==> config.mk <==
export PLATFORM = asap7
export DESIGN_NAME = fpu_dispatcher
export DESIGN_NICKNAME = d
export VERILOG_FILES = /design/src/rtl/fpu_pkg.sv /design/src/rtl/fpu_order_fifo.sv /design/src/rtl/fpu_dispatcher.sv
export SDC_FILE = /design/constraint.sdc
export NUM_CORES = 1
export LEC_CHECK = 0
export BUFFER_PORTS_ARGS = -buffer_cell BUFx4_ASAP7_75t_R
export CORE_AREA = 1 1 12 12.2
export CORNER = TC
export CTS_CLUSTER_SIZE = 16
export DETAILED_ROUTE_END_ITERATION = 12
export DIE_AREA = 0 0 13 13.2
export PLACE_DENSITY_LB_ADDON = 0.12
export SKIP_CTS_REPAIR_TIMING = 1
export SYNTH_ARGS = -nofsm -noshare
export SYNTH_HDL_FRONTEND = slang
export SYNTH_SLANG_ARGS = --single-unit
export TNS_END_PERCENT = 30
==> constraint.sdc <==
# times in ps, capacitances in fF
create_clock -name clk -period 450 [get_ports clk]
set_input_delay 22.5 -clock clk [delete_from_list [all_inputs] [get_ports clk]]
set_output_delay 22.5 -clock clk [all_outputs]
set_load 1 [all_outputs]
==> src/rtl/fpu_pkg.sv <==
// Shared FPU unit indices, fflags bit positions and the op-to-unit decode.
// Results retire in issue order; unit indices match the dispatcher's unit_sel encoding.
package fpu_pkg;

  localparam int NUM_FPU_UNITS = 7;
  localparam int FPU_UW        = 3;

  localparam logic [FPU_UW-1:0] FPU_UNIT_ARITH   = 3'd0;
  localparam logic [FPU_UW-1:0] FPU_UNIT_SGN_MOD = 3'd1;
  localparam logic [FPU_UW-1:0] FPU_UNIT_FTOI    = 3'd2;
  localparam logic [FPU_UW-1:0] FPU_UNIT_ITOF    = 3'd3;
  localparam logic [FPU_UW-1:0] FPU_UNIT_CMP     = 3'd4;
  localparam logic [FPU_UW-1:0] FPU_UNIT_SEL     = 3'd5;
  localparam logic [FPU_UW-1:0] FPU_UNIT_CLASS   = 3'd6;

  // fflags layout is {IV,DZ,OF,UF,IE}
  localparam int FFLAG_W  = 5;
  localparam int FFLAG_IV = 4;
  localparam int FFLAG_DZ = 3;
  localparam int FFLAG_OF = 2;
  localparam int FFLAG_UF = 1;
  localparam int FFLAG_IE = 0;

  typedef enum logic [4:0] {
    OP_ADD, OP_SUB, OP_MUL, OP_DIV, OP_SQRT, OP_FMADD,
    OP_SGNJ, OP_SGNJN, OP_SGNJX,
    OP_FCVT_W_S, OP_FCVT_S_W,
    OP_FEQ, OP_FLT, OP_FLE,
    OP_FMIN, OP_FMAX,
    OP_FCLASS
  } fpu_op_t;

  function automatic logic [FPU_UW-1:0] fpu_op_unit(input fpu_op_t op);
    case (op)
      OP_SGNJ, OP_SGNJN, OP_SGNJX: return FPU_UNIT_SGN_MOD;
      OP_FCVT_W_S:                 return FPU_UNIT_FTOI;
      OP_FCVT_S_W:                 return FPU_UNIT_ITOF;
      OP_FEQ, OP_FLT, OP_FLE:      return FPU_UNIT_CMP;
      OP_FMIN, OP_FMAX:            return FPU_UNIT_SEL;
      OP_FCLASS:                   return FPU_UNIT_CLASS;
      default:                     return FPU_UNIT_ARITH;
    endcase
  endfunction

endpackage

==> src/rtl/fpu_order_fifo.sv <==
// Issue-order FIFO of unit indices; push/pop take effect at the next edge, head is combinational.
// Caller must not push when full; flush clears everything and overrides push/pop.
module fpu_order_fifo #(
  parameter int DEPTH = 4,
  parameter int UW    = 3,
  localparam int CW   = $clog2(DEPTH + 1),
  localparam int PW   = $clog2(DEPTH)
) (
  input  logic          clk,
  input  logic          reset,
  input  logic          flush,
  input  logic          push,
  input  logic [UW-1:0] push_data,
  input  logic          pop,
  output logic          full,
  output logic          empty,
  output logic [CW-1:0] count,
  output logic [UW-1:0] head
);

  logic [UW-1:0] mem [DEPTH];
  logic [PW-1:0] wr_ptr;
  logic [PW-1:0] rd_ptr;
  logic          do_push;
  logic          do_pop;

  assign full    = (count == CW'(DEPTH));
  assign empty   = (count == '0);
  assign head    = mem[rd_ptr];
  assign do_push = push && !full;
  assign do_pop  = pop && !empty;

  always_ff @(posedge clk or negedge reset) begin
    if (!reset) begin
      wr_ptr <= '0;
      rd_ptr <= '0;
      count  <= '0;
    end else if (flush) begin
      wr_ptr <= '0;
      rd_ptr <= '0;
      count  <= '0;
    end else begin
      if (do_push) wr_ptr <= wr_ptr + PW'(1);
      if (do_pop)  rd_ptr <= rd_ptr + PW'(1);
      if (do_push && !do_pop)      count <= count + CW'(1);
      else if (do_pop && !do_push) count <= count - CW'(1);
    end
  end

  // Storage needs no reset: entries are only read while count covers them.
  always_ff @(posedge clk) begin
    if (do_push && !flush) mem[wr_ptr] <= push_data;
  end

endmodule

==> src/rtl/fpu_dispatcher.sv <==
// Issues ops to NUM_UNITS FPU units and retires their results in issue order via an order FIFO.
// Issue stalls when the FIFO is full (no same-cycle pop bypass); non-head results are held off.
module fpu_dispatcher
  import fpu_pkg::*;
#(
  parameter int NUM_UNITS = 7,
  parameter int DEPTH     = 4,
  parameter int W         = 32,
  localparam int UW       = (NUM_UNITS > 1) ? $clog2(NUM_UNITS) : 1
) (
  input  logic                       clk,
  input  logic                       reset,
  input  logic                       flush,
  input  logic                       valid_in,
  output logic                       ready_out,
  input  logic [UW-1:0]              unit_sel,
  output logic [NUM_UNITS-1:0]       unit_valid,
  input  logic [NUM_UNITS-1:0]       unit_ready,
  input  logic [NUM_UNITS-1:0]       res_valid,
  output logic [NUM_UNITS-1:0]       res_ready,
  input  logic [NUM_UNITS*W-1:0]     res_data,
  input  logic [NUM_UNITS*FFLAG_W-1:0] res_flags,
  output logic                       valid_out,
  input  logic                       ready_in,
  output logic [W-1:0]               y,
  output logic [FFLAG_W-1:0]         fflags,
  output logic                       busy
);

  localparam int CW = $clog2(DEPTH + 1);

  logic          full;
  logic          empty;
  logic [CW-1:0] count;
  logic [UW-1:0] head;
  logic          sel_ready;
  logic          push;
  logic          pop;

  always_comb begin
    sel_ready  = 1'b0;
    unit_valid = '0;
    for (int i = 0; i < NUM_UNITS; i++) begin
      if (unit_sel == UW'(i)) begin
        sel_ready     = unit_ready[i];
        unit_valid[i] = valid_in && !full && !flush;
      end
    end
  end

  assign ready_out = !full && !flush && sel_ready;
  assign push      = valid_in && ready_out;

  always_comb begin
    valid_out = 1'b0;
    y         = '0;
    fflags    = '0;
    res_ready = '0;
    for (int i = 0; i < NUM_UNITS; i++) begin
      if (!empty && (head == UW'(i))) begin
        valid_out    = res_valid[i] && !flush;
        y            = res_data[i*W +: W];
        fflags       = res_flags[i*FFLAG_W +: FFLAG_W];
        res_ready[i] = ready_in && !flush;
      end
    end
  end

  assign pop  = valid_out && ready_in;
  assign busy = (count != '0);

  fpu_order_fifo #(
    .DEPTH (DEPTH),
    .UW    (UW)
  ) u_order_fifo (
    .clk       (clk),
    .reset     (reset),
    .flush     (flush),
    .push      (push),
    .push_data (unit_sel),
    .pop       (pop),
    .full      (full),
    .empty     (empty),
    .count     (count),
    .head      (head)
  );

endmodule

Word level (Yosys, flattened, before mapping)
Memory sizes are Yosys's and may differ from the RTL's.
Cells that the tools add are included.
{"block": "totals", "regBits": 7, "ram_bits": 12, "input_bits": 281, "out_inout_bits": 54, "n_memories": 1}
{"memory": "u_order_fifo.mem", "depth": 4, "word_bits": 3, "read_ports": 1, "rd_ports_with_merged_regs": 0, "wr": 1, "line": "fpu_order_fifo.sv:21", "source": "logic [UW-1:0] mem [DEPTH];"}
{"block": "classes", "add_sub_neg": 4, "eq_ne": 13, "n_mux": 51, "reduce_logical": 38}
{"cell": "2-to-1 mux 32 bit", "n": 7}
{"cell": "2-to-1 mux 5 bit", "n": 7}
{"cell": "2-to-1 mux 1 bit", "n": 30}
{"cell": "logical AND 1 bit", "n": 26}
{"cell": "== test 3 bit (second input constant)", "n": 7}
{"cell": "== test 3 x 2 -> 1 bit (second input constant)", "n": 4}
{"cell": "logical NOT 3 bit", "n": 3}
{"cell": "2-to-1 mux 3 bit", "n": 3}
{"cell": "2-to-1 mux 2 bit", "n": 4}
{"cell": "== test 3 x 1 -> 1 bit (second input constant)", "n": 2}
{"cell": "nonzero test 3 bit", "n": 2}
{"cell": "logical NOT 1 bit", "n": 5}
{"cell": "adder 2 x 1 -> 2 bit (second input constant)", "n": 2}
{"cell": "nonzero test 2 bit", "n": 2}
{"cell": "adder 3 x 1 -> 3 bit (second input constant)", "n": 1}
{"cell": "subtractor 3 x 1 -> 3 bit (second input constant)", "n": 1}

Logic depth before layout (Yosys ltp)
Gate-level depths: netlist of the first run.
{"block": "logic_depth", "word_depth": 16, "ltp_mapped": 10}

Cells and area by module
Synthesis of the first run repeated with hierarchy kept, for this count alone.
{"block": "unflattened", "hier_cells": 370, "hier_area_um2": 44.877}
{"module": "fpu_dispatcher", "n_inst": 1, "cells_per_inst": 242, "area_per_inst_um2": 29.247, "seq_area_each_um2": 0.000}
{"module": "fpu_order_fifo", "n_inst": 1, "cells_per_inst": 128, "area_per_inst_um2": 15.630, "seq_area_each_um2": 6.153}

Worst setup path before layout of the first run
Ideal clock, no wire load.
{"block": "synth_timing", "kind": "register to output", "from": "reg u_order_fifo.rd_ptr[0]", "to": "out y[20]", "arrival_time_ps": 340.5, "required_ps": 427.5, "setup_slack_ps": 87.0, "stages_incl_launch_ff": 11, "cell_sequence": "DFFASRHQNx1 -> BUFx12f -> NAND2x2 -> OA211x2 -> AO21x2 -> AND4x1 -> BUFx2 -> AO222x2 -> OR3x1 -> OA21x2 -> AO21x1"}
{"block": "synth_between", "elab_chain_len": 10}
{"element": "start, declared", "line": "fpu_order_fifo.sv:23", "source": "logic [PW-1:0] rd_ptr;"}
{"element": "start signal, assigned", "line": "fpu_order_fifo.sv:44", "source": "if (do_pop) rd_ptr <= rd_ptr + PW'(1);"}
{"element": "memory read (4 x 3 bit) (*)"}
{"element": "logical NOT 3 bit", "line": "fpu_dispatcher.sv:60", "source": "if (!empty && (head == UW'(i))) begin"}
{"element": "logical AND 1 bit", "line": "fpu_dispatcher.sv:60"}
{"element": "2-to-1 mux 32 bit (6 in series)", "line": "fpu_dispatcher.sv:60"}
{"element": "2-to-1 mux 32 bit (*)", "line": "fpu_dispatcher.sv:60"}
{"element": "end, declared", "line": "fpu_dispatcher.sv:25", "source": "output logic [W-1:0] y,"}
Every way passes the cells marked *; elsewhere a longest branch is shown, timed or not.

Worst setup path after layout of the first run
{"block": "layout_timing", "from": "reg u_order_fifo.rd_ptr[0]", "to": "out y[19]"}
The elaborated chain is that of the path after synthesis.

==> impl_metrics.ini, run 1 <==
[setup_path]
cp.required_ps = 428
setup.worst_path.class = register to primary output
cp_max_fo = 8
crit_arrival_ps = 430
start_kind = register
critPathCaptureType = primary output

[global_route]
grt_util_all_layers_pct = 14.86
grt_pass1_wl_um = 3197
grt_max_degree = 39
grt_pass1_vias = 5699
overflow = 0

[pwr]
internal_power_uw = 413.5
power.share.clock_pct = 5.7
power.switching_uw = 230.1
seq_power_share_pct = 10.6
sw_frac_of_total_pct = 35.75
p_per_area_nw_per_um2 = 7718
combPwrFrac_pct = 83.6
ir_drop_mv = 3.714
cellLeakagePower_nw = 96.84

[timing]
period_needed_ps = 452.1
rsz0062_at_grt = yes
setup_viol = 4
timing.final.ws_setup_ps = -2.130
fmaxAchievable_mhz = 2212
tns_ps = -5.699
worst_pin_slew_ps = 120.2
maxSlewHeadroom_pct = 62.43
final-hold-violation-count = 0
finalClockSkew_ps = 2.469
slew_violations = 0
finalCritPeriodShare_pct = 100.5
whs_ps = 2.369

[clocking]
htreeDepth = 1
clk_pin_slew_ps = 22
numCtsBuffers = 3
cts.sink_count = 19
ctsRootBufferMaster = BUFx4
worstSkewPairLatency_ps = 51
cts_tree = built
cts.path.max_buffers = 2

[die]
dieHeight_um = 13.20
initial_core_util_pct = 36.77
die_x_um = 13
boundaryPins = 335
core-area_um2 = 121.3
die_area_um2 = 171.6
rows = 41

[detailed_routing]
drc = 0
vias_per_cell = 7.754
drtIter0Drc = 92
ant_nets = 0
wl_per_cell_um = 2.890
first_pass_iters = 4
vias = 6211
drt-total-wl_um = 2315

[place]
numPortBuffers = 334
place_ws_ps = 26.24
gp_congestion = 0.6026
place_hpwl_um = 1862

[yosys]
syn_area_um2 = 44.62
synth.top_cells.by_area = AO22x1 18%, AO222x2 12%, DFFHQNx1 7.8%, OR3x1 7.5%, AO21x1 6.5%
ys_seq_area_share_pct = 13.79
yosysTopAreaCellShare_pct = 17.65
ys_warn_count = 1
postSynthCellCount = 379
synth_flop_cell = DFFHQNx1
synth_area_per_cell_um2 = 0.1177
synth_top_area_cell = AO22x1
synth_seq_cells = 19
synth.distinct_cells = 36
synthArstFlopShare_pct = 36.84

[layout]
drive_gt1_share_pct = 65.79
nets = 1001
final_util_pct = 68.73
diodes = 0
syn_to_final_growth_pct = 86.93

[worst_hold_path]
hold_path_class = input port to asynchronous set/reset pin

[outcome]
violations = negative setup slack
status = complete, but fails checks

[flow_run]
drv_cap = 0
## cells by family (layout without fill, tap and decap cells)
family                 after synthesis  count (layout)  synth area share [%]
XOR/XNOR                             1               1                0.3595
flip-flops                          19              19                 13.79
buffers and inverters               53             386                 8.497
AO/OA/AOI/OAI                      178             178                 51.18
AND/OR/NAND/NOR                    127             128                 26.08
other                                1               7               0.09804
## cell type report
cell class / instances / area [um^2]
Sequential cell: 19 / 6.153
Inverter: 14 / 0.6415
Clock buffer: 4 / 0.5103
Tie cell: 7 / 0.3062
Fill cell: 673 / 37.95
Multi-Input combinational cell: 307 / 35.05
Timing Repair Buffer: 368 / 38.35
Tap cell: 82 / 2.391
## worst max-delay path, stage by stage (launching register included)
cell and delay, ps:
DFFASRHQNx1 69, BUFx6f 27, NAND2x1 9, OA211x2 48, OR2x6 33, AND4x2 30
BUFx12f 23, AO222x2 42, OR3x1 29, OA21x2 18, AO21x1 25, BUFx4f 19
## metrics by stage
step	power (mW)	std cells	instance area, um^2
4_1_cts	0.6009	781	80.32
5_1_grt	0.6645	801	83.40
2_1_floorplan	0.3551	385	44.88
6_report	0.6437	801	83.40
3_3_place_gp	0.5614	777	79.81
3_5_place_dp	0.5631	777	79.81
## registers in the layout, summed over array words and instances, names as in the netlist
register             flops
u_order_fifo.wr_ptr      2
u_order_fifo.rd_ptr      2
u_order_fifo.mem        12
u_order_fifo.count       3
## final timing paths
path                                        start                endpoint  slack (ps)  depth (start not counted)
setup / recovery           u_order_fifo.rd_ptr[0]                   y[19]          -2                         11
hold / removal                              reset  u_order_fifo.rd_ptr[1]           2                          3
setup reg to reg           u_order_fifo.rd_ptr[0]   u_order_fifo.count[2]          60                         10
hold reg to reg            u_order_fifo.mem[1][1]  u_order_fifo.mem[1][1]          66                          2
max in group asynchronous                   reset   u_order_fifo.count[2]         433                          3
min in group clk                      unit_sel[1]  u_order_fifo.mem[0][1]           6                          2
## layout by cell type, fill, tap and decap left out, types with 6 or more instances in the layout
master	count
DFFHQNx1	12
TIEHIx1	7
BUFx3	18
AO22x1	57
NAND2x1	16
DFFASRHQNx1	7
AO21x1	32
AND4x1	10
AND3x1	14
AND2x2	20
AO222x2	31
INVx1	12
BUFx4f	12
OA21x2	18
OR3x1	38
OA211x2	6
OA22x2	6
BUFx4	328
AO221x1	7
NOR2x1	11
## per-layer routing
metal  track usage [%]  wire length (um)  up-vias
M7                   0                 0        -
M4               11.34               518      215
M1                   -                 -     2220
M6                   0                 0        0
M2               28.92               655     3035
M3               26.26               930      741
M5               7.544               210        0
## synth_stat cells (2+ instances only)
cell and n:
BUFx3 3, OR2x2 4, AND3x1 14, OA21x2 18, AO22x1 60, DFFASRHQNx1 7, NOR3x1 2, OAI21x1 4
AO21x1 33, OR3x1 38, OA211x2 6, NAND2x1 17, INVx1 12, INVx2 2, OA22x2 6, OR4x1 3
AOI221x1 2, AO222x2 31, DFFHQNx1 12, AO221x1 7, BUFx2 34, NOR2x1 12, AO21x2 2, AO32x1 2
AND4x1 13, AOI21x1 5, AND5x1 2, AND2x2 20
## power by group through the flow
stage	registers [mW]	clock network (mW)	logic (mW)
after global routing	0.0692	0.0383	0.557
after detailed placement	0.0697	0	0.493
final	0.0685	0.0368	0.538
after floorplan	0.0695	0	0.286
after global placement	0.0696	0	0.492
after CTS	0.0680	0.0369	0.496
(Power assumes the default switching activity.)
==> run 2: changes to the inputs <==
- CORE_AREA: 1 1 12 12.2 -> 1 1 10.3 14.2
- DIE_AREA: 0 0 13 13.2 -> 0 0 11.3 15.2
==> impl_metrics.ini, run 2 (same netlist as run 1, synthesis figures left out) <==
[pwr]
ir_drop_mv = 2.608
seq_power_share_pct = 11.0
internal_power_uw = 395.3
power.switching_uw = 225.9
cellLeakagePower_nw = 92.27
p_per_area_nw_per_um2 = 7520
combPwrFrac_pct = 83.9
sw_frac_of_total_pct = 36.35
power.share.clock_pct = 5.1

[global_route]
overflow = 0
grt_max_degree = 39
grt_pass1_vias = 5555
grt_util_all_layers_pct = 14.99
grt_pass1_wl_um = 3184

[detailed_routing]
drt-total-wl_um = 2319
drtIter0Drc = 138
vias_per_cell = 7.605
vias = 6183
wl_per_cell_um = 2.852
first_pass_iters = 4
ant_nets = 0
drc = 0

[clocking]
clk_pin_slew_ps = 22
ctsRootBufferMaster = BUFx4
cts.path.max_buffers = 2
cts.sink_count = 19
worstSkewPairLatency_ps = 52
numCtsBuffers = 3
htreeDepth = 1
cts_tree = built

[setup_path]
rr_startpoint = u_order_fifo.rd_ptr[1]
critPathCaptureType = primary output
r2r_cells = 8
r2r_slack_ps = 70
cp.required_ps = 428
endpoint = y[19]
rr_endpoint = u_order_fifo.count[2]
setup.worst_path.class = register to primary output
startpoint = u_order_fifo.rd_ptr[0]
crit_arrival_ps = 421
cp_max_fo = 13
start_kind = register

[timing]
final-hold-violation-count = 0
period_needed_ps = 443.1
rsz0062_at_grt = no
finalClockSkew_ps = 2.552
fmaxAchievable_mhz = 2257
slew_violations = 0
worst_pin_slew_ps = 88.46
maxSlewHeadroom_pct = 72.36
timing.final.ws_setup_ps = 6.857
finalCritPeriodShare_pct = 98.48
setup_viol = 0

[place]
place_ws_ps = 35.48
numPortBuffers = 334
place_hpwl_um = 1901
gp_congestion = 0.6139

[layout]
top_regs = u_order_fifo.mem x12, u_order_fifo.count x3
fillerInstances = 721
layout_common_cells = 338 x BUFx4, 60 x AO22x1, 37 x OR3x1, 32 x AO21x1, 31 x AO222x2
drive_gt1_share_pct = 65.13
seqCellArea_um2 = 6.153
final_util_pct = 69.04
multi_input_area_um2 = 35.82
nets = 999
diodes = 0
largest_reg_flops = 12
final_common_cell = BUFx4
syn_to_final_growth_pct = 85.20
regMostFlops = u_order_fifo.mem

[worst_hold_path]
hp-start = unit_sel[0]
hold_path_class = input port to register

[outcome]
status = completed

[die]
rows = 48
initial_core_util_pct = 37.28
boundaryPins = 335
die_x_um = 11.30
dieHeight_um = 15.20
core-area_um2 = 119.7
die_area_um2 = 171.8

[flow_run]
drv_cap = 0
run 2: cell types whose count changed in the layout (fill, tap and decap cells not counted), sizes merged:
| cell | delta |
|---|---|
| AND4 | +6 |
| AOI21 | +1 |
| BUF | -9 |
run 2: final cells by class:
type / instances / area share, %
timing repair buffer: 359 / 44.17
tie: 7 / 0.3706
clock buffer: 4 / 0.4941
sequential: 19 / 7.447
inverter: 14 / 0.7764
tap: 96 / 3.388
multi-input combinational: 314 / 43.36
run 2: per-layer routing:
metal	routed length (um)	GRT usage, %	share of wire (%)
M4	436	9.258	19
M3	1028	29.05	44
M6	0	0	0
M2	618	27.48	27
M5	236	8.021	10
M7	0	0	0
run 2: worst min-delay path by stage:
stage                                        end  slack (ps)  cells past startpoint
after floorplan            u_order_fifo.count[0]           1                      0
after global placement     u_order_fifo.count[1]          24                      1
after detailed placement   u_order_fifo.count[1]          24                      1
after CTS                  u_order_fifo.count[1]         -35                      1
after global routing      u_order_fifo.mem[2][0]           6                      2
final                     u_order_fifo.mem[0][0]           6                      2
run 2: worst max-delay path, stage by stage, from the launching register on:
cell and delay (ps):
DFFASRHQNx1 59, BUFx4f 31, NAND2x1 19, OA211x2 47, AO21x2 36, AND4x2 32, AO222x2 43, OR3x1 31
OA21x2 19, AO21x1 22, BUFx4 26
run 2: metrics by stage:
stage                     cells  total power [mW]  TNS [ps]  hold WS, ps  area [um^2]
after floorplan             385            0.3551         0        1.337        44.88
after detailed placement    791            0.5522         0        23.65        80.04
after global routing        813            0.6392         0        6.125        82.62
final                       813            0.6213         0        5.756        82.62
after CTS                   795            0.5827    -602.5       -35.02        80.45
after global placement      791            0.5473         0        23.66        80.04
run 2: power by group through the flow:
stage          combinational (mW)  sequential [mW]  clock (mW)
2_1_floorplan               0.286           0.0695           0
3_3_place_gp                0.478           0.0696           0
3_5_place_dp                0.483           0.0696           0
4_1_cts                     0.483           0.0680      0.0315
5_1_grt                     0.538           0.0689      0.0328
6_report                    0.521           0.0683      0.0317
